Note: the PDK is modified. The flow below ran on IHP SG13G2 with a modified .lib file, in which the cells' delays, pin capacitances and power were randomly rescaled. The results are therefore not those of the original IHP SG13G2. The other PDK files (.lef, .gds, wire RC) are unchanged.

$ cat config.mk
export PLATFORM = ihp-sg13g2
export DESIGN_NAME = alarm_sequencer
export DESIGN_NICKNAME = d
export VERILOG_FILES = /design/src/rtl/alarm_sequencer.sv
export SDC_FILE = /design/constraint.sdc
export NUM_CORES = 1
export LEC_CHECK = 0
export BUFFER_PORTS_ARGS = -buffer_cell sg13g2_buf_1
export CORE_UTILIZATION = 55
export CTS_CLUSTER_SIZE = 8
export DETAILED_ROUTE_END_ITERATION = 16
export GPL_ROUTABILITY_DRIVEN = 0
export LIB_FILES = /design/modified/sg13g2_stdcell_typ_1p20V_25C.lib
export PLACE_DENSITY = 0.77
export SLEW_MARGIN = 20
export SYNTH_ARGS = -nofsm -noshare
export SYNTH_HDL_FRONTEND = slang
export SYNTH_SLANG_ARGS = --single-unit
export TNS_END_PERCENT = 1
$ cat constraint.sdc
create_clock -name clk -period 2.1 [get_ports clk]
set_input_delay 0.21 -clock clk [delete_from_list [all_inputs] [get_ports clk]]
set_output_delay 0.21 -clock clk [all_outputs]
set_load 0.03 [all_outputs]
$ cat src/rtl/alarm_sequencer.sv
// alarm_sequencer: filters level comparator flags into a latched alarm code,
// latches sensor faults until acknowledged, and generates the blink/blank
// control for the alarm display decoder.
module alarm_sequencer #(
  parameter int unsigned PERSIST_TICKS = 8,
  parameter int unsigned BLINK_TICKS   = 250
) (
  input  logic       clk,
  input  logic       reset,
  input  logic       tick,
  input  logic       level_low,
  input  logic       level_high,
  input  logic       sensor_fault,
  input  logic       ack,
  output logic [2:0] alarm_code,
  output logic       blank,
  output logic       alarm_active,
  output logic       changed
);

  localparam int unsigned PW = $clog2(PERSIST_TICKS + 1);
  localparam int unsigned BW = $clog2(BLINK_TICKS + 1);
  localparam logic [PW-1:0] PERSIST_LAST = PW'(PERSIST_TICKS - 1);
  localparam logic [BW-1:0] BLINK_LAST   = BW'(BLINK_TICKS - 1);

  // State encoding is the decoder code itself, so alarm_code needs no decode.
  typedef enum logic [2:0] {
    S_OK   = 3'b000,
    S_LOW  = 3'b001,
    S_HIGH = 3'b010,
    S_ERR  = 3'b100
  } state_t;

  state_t          state_q, state_nxt;
  state_t          cand, prev_cand;
  logic [PW-1:0]   persist_cnt, persist_nxt;
  logic [BW-1:0]   blink_cnt, blink_nxt;
  logic            blank_nxt;

  assign alarm_code = state_q;

  // Registers: state, filter history, counters and all registered outputs.
  always_ff @(posedge clk or posedge reset) begin
    if (reset) begin
      state_q      <= S_OK;
      prev_cand    <= S_OK;
      persist_cnt  <= '0;
      blink_cnt    <= '0;
      blank        <= 1'b0;
      alarm_active <= 1'b0;
      changed      <= 1'b0;
    end else begin
      state_q      <= state_nxt;
      prev_cand    <= cand;
      persist_cnt  <= persist_nxt;
      blink_cnt    <= blink_nxt;
      blank        <= blank_nxt;
      alarm_active <= (state_nxt != S_OK);
      changed      <= (state_nxt != state_q);
    end
  end

  // Candidate decode, persistence filter / fault latch, and blink generation.
  always_comb begin
    cand        = S_OK;
    state_nxt   = state_q;
    persist_nxt = persist_cnt;
    blink_nxt   = blink_cnt;
    blank_nxt   = blank;

    if (sensor_fault || (level_low && level_high)) cand = S_ERR;
    else if (level_low)                            cand = S_LOW;
    else if (level_high)                           cand = S_HIGH;

    if (cand == S_ERR) begin
      // Fault wins over everything, including a coincident tick.
      state_nxt   = S_ERR;
      persist_nxt = '0;
    end else if (state_q == S_ERR) begin
      if (ack) state_nxt = S_OK;
      persist_nxt = '0;
    end else if ((cand == state_q) || (cand != prev_cand)) begin
      persist_nxt = '0;
    end else if (tick) begin
      if (persist_cnt == PERSIST_LAST) begin
        state_nxt   = cand;
        persist_nxt = '0;
      end else begin
        persist_nxt = persist_cnt + PW'(1);
      end
    end

    // Any state change (or sitting in OK) restarts the blink phase unblanked.
    if ((state_nxt != state_q) || (state_nxt == S_OK)) begin
      blank_nxt = 1'b0;
      blink_nxt = '0;
    end else if (tick) begin
      if (blink_cnt == BLINK_LAST) begin
        blank_nxt = ~blank;
        blink_nxt = '0;
      end else begin
        blink_nxt = blink_cnt + BW'(1);
      end
    end
  end

endmodule

$ cat ihp-sg13g2_excerpts/config.mk
# From ihp-sg13g2/config.mk (excerpt)
# A value set with ?= is a default, which the design's own settings replace.
export DONT_USE_CELLS += \
sg13g2_lgcp_1 \
sg13g2_sighold \
sg13g2_slgcp_1 \
sg13g2_dfrbp_2
export MIN_ROUTING_LAYER    ?= Metal2
export MAX_ROUTING_LAYER    ?= Metal5
$ cat ihp-sg13g2_excerpts/tech.lef
# From ihp-sg13g2/lef/sg13g2_tech.lef (excerpt)
LAYER Metal2
  TYPE ROUTING ;
  DIRECTION VERTICAL ;
  PITCH 0.48 ;
  WIDTH 0.20 ;
END Metal2
LAYER Metal3
  TYPE ROUTING ;
  DIRECTION HORIZONTAL ;
  PITCH 0.42 ;
  WIDTH 0.20 ;
END Metal3
LAYER Metal4
  TYPE ROUTING ;
  DIRECTION VERTICAL ;
  PITCH 0.48 ;
  WIDTH 0.20 ;
END Metal4
LAYER Metal5
  TYPE ROUTING ;
  DIRECTION HORIZONTAL ;
  PITCH 0.42 ;
  WIDTH 0.20 ;
END Metal5
# From ihp-sg13g2/lef/sg13g2_stdcell.lef (excerpt)
SITE CoreSite
  CLASS CORE ;
  SIZE 0.48 BY 3.78 ;
END CoreSite
$ cat ihp-sg13g2_excerpts/setRC.tcl
# From ihp-sg13g2/setRC.tcl (excerpt)
# kohm/um and pF/um, for estimates until the routed wires are extracted.
set_layer_rc -layer Metal2 -resistance 2.53519E-03 -capacitance 1.69121E-04
set_layer_rc -layer Metal3 -resistance 1.54329E-03 -capacitance 1.82832E-04
set_layer_rc -layer Metal4 -resistance 6.31424E-04 -capacitance 1.66454E-04
set_layer_rc -layer Metal5 -resistance 6.84051E-04 -capacitance 8.57431E-05
set_wire_rc -signal -resistance 2.07259E-03 -capacitance 1.73072E-04
set_wire_rc -clock -resistance 2.48603E-03 -capacitance 1.44812E-04
$ cat ihp-sg13g2_excerpts/modified/cells.lib
/* modified .lib: these are not the original PDK's values */
/* Excerpt of the modified library that the flow read. Cells: for some kinds of gate, the type with
   the most total area after synthesis (run 1). Some cells of the worst setup path after synthesis
   (run 1) are included. Some of that path's arcs have their delay table, with only the index points
   near the path's slews and loads. Of an arc's conditions, only those that set its delay on the
   path are kept. The other tables are samples, cut to their first index points. Other cells,
   attributes and tables are omitted. */
/* /design/modified/sg13g2_stdcell_typ_1p20V_25C.lib (modified) */
library (sg13g2_stdcell_typ_1p20V_25C) {
  delay_model : table_lookup;
  capacitive_load_unit (1,pf);
  leakage_power_unit : "1pW";
  time_unit : "1ns";
  voltage_unit : "1V";
  input_threshold_pct_fall : 50;
  input_threshold_pct_rise : 50;
  nom_voltage : 1.2;
  output_threshold_pct_fall : 50;
  output_threshold_pct_rise : 50;
  slew_lower_threshold_pct_fall : 20;
  slew_lower_threshold_pct_rise : 20;
  slew_upper_threshold_pct_fall : 80;
  slew_upper_threshold_pct_rise : 80;
  power_lut_template (POWER_7x7ds1) {
    variable_1 : input_transition_time;
    variable_2 : total_output_net_capacitance;
  }
  lu_table_template (TIMING_DELAY_7x7ds1) {
    variable_1 : input_net_transition;
    variable_2 : total_output_net_capacitance;
  }
  power_lut_template (passive_POWER_7x1ds1) {
    variable_1 : input_transition_time;
  }
  cell (sg13g2_a221oi_1) {
    area : 14.5152;
    cell_leakage_power : 119.971;
    pin (Y) {
      direction : "output";
      function : "!((A1*A2)+(B1*B2)+C1)";
      timing () {
        related_pin : "A2";
        timing_sense : negative_unate;
        timing_type : combinational;
        when : "(A1 * B1 * !B2 * !C1)";
        cell_rise (TIMING_DELAY_7x7ds1) {
          index_1 ("0.0186, 0.0966, 0.174");
          index_2 ("0.001, 0.0234");
          values ( \
            "0.153021, 0.41058", \
            "0.192066, 0.451246", \
            "0.21859, 0.481456" \
          );
        }
      }
      timing () {
        related_pin : "B1";
        timing_sense : negative_unate;
        timing_type : combinational;
        when : "(A1 * !A2 * B2 * !C1)";
        cell_rise (TIMING_DELAY_7x7ds1) {
          index_1 ("0.0186, 0.0966, 0.174, 0.3294");
          index_2 ("0.001, 0.0234");
          values ( \
            "0.123112, 0.382139", \
            "0.157515, 0.420476", \
            "0.182646, 0.453973", \
            "0.21922, 0.518941" \
          );
        }
        cell_fall (TIMING_DELAY_7x7ds1) {
          index_1 ("0.174, 0.3294, 0.6408");
          index_2 ("0.001, 0.0234, 0.039");
          values ( \
            "0.12553, 0.284084, 0.372106", \
            "0.1616, 0.360847, 0.462749", \
            "0.211605, 0.47614, 0.604351" \
          );
        }
      }
      timing () {
        related_pin : "B2";
        timing_sense : negative_unate;
        timing_type : combinational;
        when : "(A1 * !A2 * B1 * !C1)";
        cell_rise (TIMING_DELAY_7x7ds1) {
          index_1 ("0.0186, 0.0966, 0.174");
          index_2 ("0.001, 0.0234, 0.039");
          values ( \
            "0.138463, 0.395901, 0.572957", \
            "0.175784, 0.435491, 0.612977", \
            "0.203161, 0.47, 0.647701" \
          );
        }
      }
      internal_power () {
        related_pin : "C1";
        rise_power (POWER_7x7ds1) {
          index_1 ("0.0186, 0.0966, 0.174");
          index_2 ("0.001, 0.0234, 0.039");
          values ( \
            "0.0040976, 0.00444115, 0.0044423", \
            "0.00394006, 0.00417839, 0.00421642", \
            "0.00408805, 0.00418383, 0.00415099" \
          );
        }
      }
    }
    pin (A1) {
      direction : "input";
      capacitance : 0.00361919;
    }
    pin (A2) {
      direction : "input";
      capacitance : 0.00366301;
    }
    pin (B1) {
      direction : "input";
      capacitance : 0.00356793;
    }
    pin (B2) {
      direction : "input";
      capacitance : 0.00368512;
    }
    pin (C1) {
      direction : "input";
      capacitance : 0.0034842;
    }
  }
  cell (sg13g2_and3_1) {
    area : 12.7008;
    cell_leakage_power : 139.329;
    pin (X) {
      direction : "output";
      function : "(A*B*C)";
      timing () {
        related_pin : "A";
        timing_sense : positive_unate;
        timing_type : combinational;
        cell_rise (TIMING_DELAY_7x7ds1) {
          index_1 ("0.0186, 0.0966");
          index_2 ("0.001, 0.0234");
          values ( \
            "0.123164, 0.226746", \
            "0.166729, 0.271011" \
          );
        }
      }
    }
    pin (A) {
      direction : "input";
      capacitance : 0.00294144;
    }
    pin (B) {
      direction : "input";
      capacitance : 0.00291672;
    }
    pin (C) {
      direction : "input";
      capacitance : 0.00292608;
    }
  }
  cell (sg13g2_buf_2) {
    area : 9.072;
    cell_leakage_power : 190.622;
    pin (X) {
      direction : "output";
      function : "A";
    }
    pin (A) {
      direction : "input";
      capacitance : 0.00337885;
    }
  }
  cell (sg13g2_buf_4) {
    area : 14.5152;
    pin (X) {
      direction : "output";
      function : "A";
      timing () {
        related_pin : "A";
        timing_sense : positive_unate;
        timing_type : combinational;
        cell_fall (TIMING_DELAY_7x7ds1) {
          index_1 ("0.0966, 0.174");
          index_2 ("0.001, 0.0936, 0.156");
          values ( \
            "0.120813, 0.199717, 0.242756", \
            "0.150675, 0.232103, 0.275104" \
          );
        }
      }
    }
    pin (A) {
      direction : "input";
      capacitance : 0.00477577;
    }
  }
  cell (sg13g2_dfrbpq_1) {
    area : 48.9888;
    cell_leakage_power : 500.306;
    pin (Q) {
      direction : "output";
      function : "IQ";
      timing () {
        related_pin : "CLK";
        timing_sense : non_unate;
        timing_type : rising_edge;
        cell_fall (TIMING_DELAY_7x7ds1) {
          index_1 ("0.0186, 0.0966");
          index_2 ("0.039, 0.0648");
          values ( \
            "0.292477, 0.361031", \
            "0.337924, 0.406441" \
          );
        }
      }
    }
    pin (CLK) {
      direction : "input";
      capacitance : 0.00318513;
      internal_power () {
        rise_power (passive_POWER_7x1ds1) {
          index_1 ("0.0186, 0.0966");
          values ( \
            "0.00961072, 0.00927463" \
          );
        }
      }
    }
    pin (D) {
      direction : "input";
      capacitance : 0.00163256;
    }
    pin (RESET_B) {
      direction : "input";
      capacitance : 0.00584966;
    }
    ff (IQ,IQN) {
      clear : "RESET_B'";
      clocked_on : "CLK";
      next_state : "D";
    }
  }
  cell (sg13g2_inv_1) {
    area : 5.4432;
    cell_leakage_power : 82.5342;
    pin (Y) {
      direction : "output";
      function : "!(A)";
      timing () {
        related_pin : "A";
        timing_sense : negative_unate;
        timing_type : combinational;
        cell_rise (TIMING_DELAY_7x7ds1) {
          index_1 ("0.0186, 0.0966, 0.174");
          index_2 ("0.001, 0.0234");
          values ( \
            "0.0265285, 0.109517", \
            "0.0513851, 0.164319", \
            "0.0638025, 0.207729" \
          );
        }
      }
    }
    pin (A) {
      direction : "input";
      capacitance : 0.00289612;
    }
  }
  cell (sg13g2_mux2_1) {
    area : 18.144;
    cell_leakage_power : 312.851;
    pin (X) {
      direction : "output";
      function : "(!S*A0)+(S*A1)";
      timing () {
        related_pin : "A0";
        timing_sense : positive_unate;
        timing_type : combinational;
        cell_rise (TIMING_DELAY_7x7ds1) {
          index_1 ("0.0186, 0.0966");
          index_2 ("0.001, 0.0234, 0.039");
          values ( \
            "0.0668757, 0.126655, 0.16423", \
            "0.0969375, 0.156998, 0.194655" \
          );
        }
      }
    }
    pin (A0) {
      direction : "input";
      capacitance : 0.00236347;
    }
    pin (A1) {
      direction : "input";
      capacitance : 0.00245192;
    }
    pin (S) {
      direction : "input";
      capacitance : 0.00429276;
    }
  }
  cell (sg13g2_nand2_1) {
    area : 7.2576;
    cell_leakage_power : 73.9335;
    pin (Y) {
      direction : "output";
      function : "!(A*B)";
      timing () {
        related_pin : "A";
        timing_sense : negative_unate;
        timing_type : combinational;
        cell_rise (TIMING_DELAY_7x7ds1) {
          index_1 ("0.0186, 0.0966, 0.174");
          index_2 ("0.001, 0.0234");
          values ( \
            "0.0247626, 0.0946777", \
            "0.0476391, 0.141169", \
            "0.0590554, 0.178006" \
          );
        }
      }
      internal_power () {
        related_pin : "B";
        rise_power (POWER_7x7ds1) {
          index_1 ("0.0186, 0.0966");
          index_2 ("0.001, 0.0234, 0.039");
          values ( \
            "0.00184142, 0.0019807, 0.0019574", \
            "0.00169741, 0.0018522, 0.0018571" \
          );
        }
      }
    }
    pin (A) {
      direction : "input";
      capacitance : 0.0032611;
    }
    pin (B) {
      direction : "input";
      capacitance : 0.00336528;
    }
  }
  cell (sg13g2_nor2_1) {
    area : 7.2576;
    cell_leakage_power : 124.385;
    pin (Y) {
      direction : "output";
      function : "!(A+B)";
      timing () {
        related_pin : "A";
        timing_sense : negative_unate;
        timing_type : combinational;
        cell_rise (TIMING_DELAY_7x7ds1) {
          index_1 ("0.0186, 0.0966");
          index_2 ("0.001, 0.0234, 0.039");
          values ( \
            "0.0482401, 0.198855, 0.3021", \
            "0.0754522, 0.234646, 0.338239" \
          );
        }
      }
    }
    pin (A) {
      direction : "input";
      capacitance : 0.00304068;
    }
    pin (B) {
      direction : "input";
      capacitance : 0.00291906;
    }
  }
  cell (sg13g2_o21ai_1) {
    area : 9.072;
    cell_leakage_power : 91.1808;
    pin (Y) {
      direction : "output";
      function : "!((A1+A2)*B1)";
      timing () {
        related_pin : "A1";
        timing_sense : negative_unate;
        timing_type : combinational;
        cell_rise (TIMING_DELAY_7x7ds1) {
          index_1 ("0.0186, 0.0966");
          index_2 ("0.001, 0.0234, 0.039");
          values ( \
            "0.0922413, 0.308605, 0.456758", \
            "0.131581, 0.353324, 0.501867" \
          );
        }
      }
    }
    pin (A1) {
      direction : "input";
      capacitance : 0.0032704;
    }
    pin (A2) {
      direction : "input";
      capacitance : 0.00324038;
    }
    pin (B1) {
      direction : "input";
      capacitance : 0.00311334;
    }
  }
  cell (sg13g2_or2_2) {
    area : 10.8864;
    pin (X) {
      direction : "output";
      function : "(A+B)";
      timing () {
        related_pin : "A";
        timing_sense : positive_unate;
        timing_type : combinational;
        cell_fall (TIMING_DELAY_7x7ds1) {
          index_1 ("0.174, 0.3294");
          index_2 ("0.001, 0.0468");
          values ( \
            "0.218639, 0.318701", \
            "0.26527, 0.369871" \
          );
        }
      }
    }
    pin (A) {
      direction : "input";
      capacitance : 0.00279994;
    }
    pin (B) {
      direction : "input";
      capacitance : 0.00260334;
    }
  }
  cell (sg13g2_or3_1) {
    area : 12.7008;
    cell_leakage_power : 95.0999;
    pin (X) {
      direction : "output";
      function : "(A+B+C)";
    }
    pin (A) {
      direction : "input";
      capacitance : 0.00295742;
    }
    pin (B) {
      direction : "input";
      capacitance : 0.0028815;
    }
    pin (C) {
      direction : "input";
      capacitance : 0.00273951;
    }
  }
  cell (sg13g2_xor2_1) {
    area : 14.5152;
    cell_leakage_power : 170.032;
    pin (X) {
      direction : "output";
      function : "(A^B)";
      timing () {
        related_pin : "A";
        timing_sense : non_unate;
        timing_type : combinational;
        cell_rise (TIMING_DELAY_7x7ds1) {
          index_1 ("0.0186, 0.0966");
          index_2 ("0.001, 0.0234");
          values ( \
            "0.0616625, 0.2002", \
            "0.0917066, 0.234955" \
          );
        }
      }
    }
    pin (A) {
      direction : "input";
      capacitance : 0.00689432;
    }
    pin (B) {
      direction : "input";
      capacitance : 0.00616273;
    }
  }
}
Results with the modified .lib:
# ---- The excerpt's cells in the synthesized netlist (run 1)
# cell_type n total_area_um2
set synth_cell_usage {}
lappend synth_cell_usage {dfrbpq_1 21 1028.8}
lappend synth_cell_usage {a221oi_1 15 217.7}
lappend synth_cell_usage {nand2_1 20 145.2}
lappend synth_cell_usage {nor2_1 10 72.6}
lappend synth_cell_usage {o21ai_1 8 72.6}
lappend synth_cell_usage {inv_1 11 59.9}
lappend synth_cell_usage {or3_1 4 50.8}
lappend synth_cell_usage {and3_1 3 38.1}
lappend synth_cell_usage {mux2_1 2 36.3}
lappend synth_cell_usage {xor2_1 2 29.0}
lappend synth_cell_usage {buf_2 3 27.2}
lappend synth_cell_usage {or2_2 2 21.8}
lappend synth_cell_usage {buf_4 1 14.5}
lappend synth_cell_usage {{types not in the excerpt (17)} 45 464.4}
lappend synth_cell_usage {{all cells} 147 2278.8}

# ---- Worst setup path after synthesis (run 1), arc by arc
# OpenSTA, ideal clock, no wires.
dict set report synth_path_start {
  path_type {register to register}
  launch_clock_arrival_ns 0.0000
}
# cell_type arc edges input_slew_ns fanout output_load_pF cell_delay_ns t_out_ns
set synth_path_arcs {}
lappend synth_path_arcs {dfrbpq_1 {CLK to Q} {rise to fall} 0.0000 7 0.0488 0.3076 0.3076}
lappend synth_path_arcs {or2_2 {A to X} {fall to fall} 0.1850 2 0.0070 0.2350 0.5426}
lappend synth_path_arcs {a221oi_1 {B2 to Y} {fall to rise} 0.0520 2 0.0065 0.2178 0.7604}
lappend synth_path_arcs {a221oi_1 {B1 to Y} {rise to fall} 0.1947 1 0.0036 0.1492 0.9096}
lappend synth_path_arcs {a221oi_1 {B1 to Y} {fall to rise} 0.1183 2 0.0068 0.2328 1.1424}
lappend synth_path_arcs {a22oi_1 {B2 to Y} {rise to fall} 0.1989 1 0.0046 0.1282 1.2706}
lappend synth_path_arcs {buf_4 {A to X} {fall to fall} 0.1127 10 0.0357 0.1568 1.4273}
lappend synth_path_arcs {a221oi_1 {A2 to Y} {fall to rise} 0.0536 1 0.0016 0.1777 1.6050}
dict set report synth_path_end {
  t_arrival_ns 1.6050
  required_ns 1.9216
  slack_ns 0.3166
}

Results with the modified .lib:
==> flow_summary.toml, run 1 <==
[run_status]
status = "finished clean"

[detailed_routing]
drtIter0Drc = 77
post_drt_via_cell_ratio = 6.59
ant_nets = 0
drc = 0
wl_metal4_um = 176
wl_per_cell_um = 23.0
finalWirelength_um = 4200
first_pass_iters = 4
dr_total_vias = 1206
drt-metal2-wl_um = 2290
wl_metal3_um = 1740

[worst_setup_path]
r2r-end = "blink_cnt[6]"
path_cells = "or4_1 -> a21oi_1 -> a221oi_1 -> buf_2 -> buf_1 -> nor3_1 -> mux2_1 -> buf_8 -> a221oi_1"
end_kind = "flop"
crit_top_cell = "a221oi_1"
path_max_fanout = 7
cp-startpoint = "prev_cand[2]"
start_kind = "flop"
max_stage_delay_ns = 0.28
critPathKind = "flop to flop"
rr_worst_depth = 9
r2r_start = "prev_cand[2]"
cp.required_ns = 2.17
r2r_slack_ns = 0.08
worst_ep_arrival_time_ns = 2.10
crit_slowest_cell = "dfrbpq_2"

[synth]
syn_area_mm2 = 0.00228
syn-num-nets = 154
synth_top_area_share_pct = 45.1
syn_area_per_cell_um2 = 15.5
yosys.area.top_type = "dfrbpq_1"
yosys_warnings = 1
synth_cells = 147
seq_area_frac_synth_pct = 45.1
yosys-top-cells-area = "dfrbpq_1, a221oi_1, nand2_1"
ys_ff_latch = 21
synth_cell_type_count = 30

[floorplanning]
io_pins = 13
core_area_mm2 = 0.00386
start_util_pct = 59.0
die_y_um = 99.4
taps = 0
dieArea_mm2 = 0.00987
chipWidth_um = 99.4
rows = 16

[global_routing]
first_global_vias = 1179
grt_pass1_wl_um = 7120
grt_max_degree = 9
antenna_found_initial = 0
grtUsageTotal_pct = 6.71
grt_overflow_total = 0

[sta]
fin_hold_ws_ns = 0.225
skew_ns = 0.00914
drv_fanout = 0
rsz0062_at_grt = "yes"
setup_violations = 0
finalHoldViolations = 0
tightest_slew_ns = 0.524
fin_crit_sh_pct = 96.2
final.min_clock_period_ns = 2.02
slew_violations = 0
tns_ns = 0
fmax_ghz = 0.495
worst_slack_ns = 0.0788
slew-limit-headroom_pct = 79.1

[final_layout]
drive_above_1_share_pct = 10.9
synthToLayoutAreaGrowth_pct = 12.7
layout_common_cells = "buf_1, nand2_1, dfrbpq_1, a221oi_1, inv_1"
nNetsFinal = 189
final_area_mm2 = 0.00257
antenna_cells = 0
final_common_cell = "buf_1"

[clock_network]
clkTransAtPathRegs_ns = 0.08
ctsHtreeMaxLevel = 2
cts_made_buffers = 5
numClockSinks = 21
clk_path_buf_depth = 2
clk_latency_ns = 0.27
cts_root_buf = "buf_2"
cts_tree = "built"

[placed_design]
io_buffers = 12
post-place-ws_ns = -0.0356
hpwl_um = 3300
placed_area_mm2 = 0.00247

[run]
drv_cap = 0

[power]
p_per_area_mw_per_mm2 = 282
p_leak_uw = 0.0907
power.total_uw = 724
vdd_drop_max_mv = 1.60

[hold_path]
hp-class = "primary input to flop"
min_to = "prev_cand[0]"
min_path_cells = 2
hold_start = "sensor_fault"
-- cells by family after synthesis --
group	synth area share (%)
and+or+nand+nor	28.8
buffers and inverters	4.94
xor gates and xnor gates	1.91
AOI/OAI and AO/OA	17.6
DFF	45.1
muxes	1.59
-- worst max path at each step --
stage / slack, ns / endpoint
global placement: 0.07 / blink_cnt[6]
detailed placement: -0.04 / blink_cnt[5]
CTS: 0.07 / blink_cnt[6]
global route: -0.05 / blink_cnt[6]
finish: 0.08 / blink_cnt[6]
floorplan: 0.32 / blink_cnt[5]
-- cells in the mapped netlist (all sizes together) --
cell type	instances
a21oi	5
or2	5
nor2b	3
a22oi	2
or4	2
nand3b	2
inv	12
o21ai	8
nand4	3
or3	4
nor3	7
buf	4
and2	5
nor2	10
a221oi	15
nand3	5
mux2	2
dfrbpq	21
xor2	2
a21o	3
nand2b	3
nand2	20
and3	3
xnor2	1
-- power by group --
part / internal [uW] / total, uW / switching, uW
Clock: 66.9 / 164 / 97.2
Combinational: 27.2 / 76.9 / 49.7
Sequential: 475 / 483 / 8.10
Total: 569 / 724 / 155
-- area by class of cell --
class	count	area [um2]
fillers	184	1290
multi-input cells	110	1140
flip-flops and latches	21	1030
repair buffers	32	252
clock buffers	8	72.6
inverters	12	70.8
-- metal layers --
metal / part of all wire [%] / vias to the layer above / track usage (%)
Metal3: 41 / 47 / 9.61
Metal5: 0 / - / 0
Metal1: - / 619 / -
Metal4: 4.2 / 0 / 0.102
Metal2: 54 / 540 / 18.2
-- through the flow --
step,std cells,utilization [%]
after floorplan,147,-
after global placement,172,63.9
after detailed placement,172,63.9
after CTS,180,65.7
after global routing,183,66.5
final,183,66.5
-- registers in the layout (all words and copies together) (netlist names) --
| name | flops |
|---|---|
| alarm_active | 1 |
| alarm_code | 3 |
| blank | 1 |
| blink_cnt | 8 |
| changed | 1 |
| persist_cnt | 4 |
| prev_cand | 3 |
-- worst max-delay path: cells and delay by family (launching register included) --
family | cells | cell delay [ns]
compound gates | 3 | 0.49
buf+inv | 3 | 0.40
simple gates | 2 | 0.43
flops | 1 | 0.28
mux | 1 | 0.24
-- timing repair --
action	CTS	global route
setup buffers	0	3
gates resized for setup	0	3
hold buffers	0	0
endpoints found under the setup margin	0	9
(Power assumes the default switching activity.)
==> inputs of run 2 (changes only) <==
--- a/config.mk
+++ b/config.mk
@@ -5,6 +5,7 @@
 export SDC_FILE = /design/constraint.sdc
 export NUM_CORES = 1
 export LEC_CHECK = 0
+export ABC_AREA = 1
 export BUFFER_PORTS_ARGS = -buffer_cell sg13g2_buf_1
 export CORE_UTILIZATION = 55
 export CTS_CLUSTER_SIZE = 8
Results with the modified .lib:
==> run 2 against run 1 <==
Synthesized cell count unchanged; die area shrank 2.4%; total power rose by 4.2%; combinational power grew 16%; worst setup slack better by 0.16 ns; clock power is essentially flat.
==> flow_summary.toml, run 2 <==
[synth]
syn_area_mm2 = 0.00220
synth_cells = 147
syn_area_per_cell_um2 = 14.9
seq_area_frac_synth_pct = 46.9
syn-num-nets = 154
yosys-top-cells-area = "dfrbpq_1, nand2_1, nand4_1"
synth.most_common_cell = "nand2_1"
yosys.area.top_type = "dfrbpq_1"
ys_ff_latch = 21
synth_common_cells = "nand2_1, dfrbpq_1, inv_1, nand4_1, nand3_1"
yosys_warnings = 1
synth-main-ff-cell = "dfrbpq_1"
synth_top_area_share_pct = 46.9
synth_cell_type_count = 23

[floorplanning]
rows = 16
taps = 0
chipWidth_um = 98.2
io_pins = 13
core_area_mm2 = 0.00380
dieArea_mm2 = 0.00964
die_y_um = 98.2
start_util_pct = 57.7

[sta]
tns_ns = 0
rsz0062_at_grt = "no"
fmax_ghz = 0.538
final.min_clock_period_ns = 1.86
slew-limit-headroom_pct = 87.2
fin_crit_sh_pct = 88.5
tightest_slew_ns = 0.322
setup_violations = 0
finalHoldViolations = 0
drv_fanout = 0
fin_hold_ws_ns = 0.225
slew_violations = 0
skew_ns = 0.00791

[worst_setup_path]
rr_worst_depth = 14
r2r_start = "alarm_code[0]"
critPathKind = "flop to flop"
crit_top_cell = "nand3_1"
path_cells = "inv_2 -> nand2_1 -> nand3_1 -> nor2_2 -> nand2_2 -> nand3_1 -> buf_1 -> nand2_2 -> nand3_1 -> nand3_1 -> nor3_2 -> buf_4 -> nand4_1 -> nand2_1"
end_kind = "flop"
cp_top_family = "simple AND/OR/NAND/NOR gates"
max_stage_delay_ns = 0.30
worst_ep_arrival_time_ns = 1.98
cp.required_ns = 2.22
crit_slowest_cell = "dfrbpq_1"
path_max_fanout = 8
path_buf_inv = 3
r2r-end = "blink_cnt[5]"
start_kind = "flop"
r2r_slack_ns = 0.24

[detailed_routing]
wl_per_cell_um = 19.2
post_drt_via_cell_ratio = 5.79
drc = 0
drtIter0Drc = 32
ant_nets = 0
first_pass_iters = 4
finalWirelength_um = 3330
dr_total_vias = 1002

[clock_network]
clk_latency_ns = 0.27
cts_made_buffers = 5
ctsHtreeMaxLevel = 2
cts_root_buf = "buf_2"
numClockSinks = 21
clkTransAtPathRegs_ns = 0.08
cts_hold_buf = 0
clk_path_buf_depth = 2
cts_tree = "built"

[placed_design]
io_buffers = 12
hpwl_um = 2630
placed_cells = 164

[final_layout]
stdcell_count = 173
layout_common_cells = "nand2_1, dfrbpq_1, inv_1, nand4_1, buf_1"
fillers = 204
regMostFlops = "blink_cnt"
antenna_cells = 0
utilization_pct = 62.8
drive_above_1_share_pct = 17.9
synthToLayoutAreaGrowth_pct = 8.76
final_common_cell = "nand2_1"
largest_reg_flops = 8
reg_top3 = "blink_cnt: 8 flops, persist_cnt: 4 flops"
nNetsFinal = 179

[power]
vdd_drop_max_mv = 2.72
p_per_area_mw_per_mm2 = 316
p_leak_uw = 0.0953

[run]
drv_cap = 0

[global_routing]
grtUsageTotal_pct = 5.43
antenna_found_initial = 0
grt_max_degree = 9
grt_pass1_wl_um = 5720
first_global_vias = 1040
grt_overflow_total = 0

[hold_path]
hp-class = "primary input to flop"
min_path_cells = 3
hold_start = "level_low"
min_to = "prev_cand[0]"

[run_status]
status = "finished clean"
[run 2: cell count changes in the layout (fill, tap and decap cells not counted), sizes merged, moves of 4 or more]
cell,delta
nand2,+16
a221oi,-14
nand4,+13
buf,-12
inv,+10
o21ai,-8
nand3,+6
and2,-5
nor3,-5
or2,-5
xnor2,+5
or3,-4
[run 2: worst reg2reg max path: cells and delay by family, from the launching register on]
family | cells | stage delay [ns]
buf+inv | 3 | 0.40
flops | 1 | 0.30
simple gates | 11 | 1.03
[run 2: repair_timing]
item	CTS	global route
resized for setup	0	5
endpoints found under the hold margin	0	0
endpoints found under the setup margin	0	7
setup buffers	0	1
[run 2: stage by stage]
stage          cell area, um2  total power, uW  setup WS, ns
4_1_cts                  2370              758        0.0982
3_5_place_dp             2300              597       -0.0722
6_report                 2390              754         0.241
3_3_place_gp             2300              594         0.114
5_1_grt                  2390              786       0.00294
2_1_floorplan            2200              577         0.370
[run 2: area by class of cell]
| class | count | area [um2] | share of cell area [%] |
|---|---|---|---|
| timing repair buffer | 20 | 158 | 6.61 |
| multi-input combinational | 102 | 1000 | 41.9 |
| sequential | 21 | 1030 | 43.1 |
| clock buffer | 8 | 72.6 | 3.04 |
| inverter | 22 | 129 | 5.40 |
[run 2: worst max path at each step]
| stage | cells after the start | start | to |
|---|---|---|---|
| 2_1_floorplan | 13 | alarm_code[0] | blink_cnt[1] |
| 3_3_place_gp | 15 | level_high | blink_cnt[2] |
| 3_5_place_dp | 13 | level_high | blink_cnt[0] |
| 4_1_cts | 13 | prev_cand[2] | blank |
| 5_1_grt | 14 | alarm_code[0] | blink_cnt[5] |
| 6_report | 14 | alarm_code[0] | blink_cnt[5] |
[run 2: routing by layer]
metal,wire [um],vias up,GRT usage [%]
Metal3,1530,13,8.74
Metal2,1750,445,13.6
Metal5,0,-,0
Metal1,-,544,-
Metal4,51,0,0
[run 2: cell families (layout without fill, tap and decap cells)]
group           after synthesis  count (layout)  synth area share, %
compound gates                4               4                 2.07
flops                        21              21                 46.9
mux                           1               1                0.826
simple gates                 86              86                 35.4
buf+inv                      24              50                 7.60
xor+xnor                     11              11                 7.27
[run 2: power by group]
| group | internal (uW) | switching (uW) | total [uW] |
|---|---|---|---|
| combinational | 32.8 | 56.1 | 88.9 |
| sequential | 486 | 13.6 | 500 |
| clock | 66.9 | 98.0 | 165 |
| total | 586 | 168 | 754 |
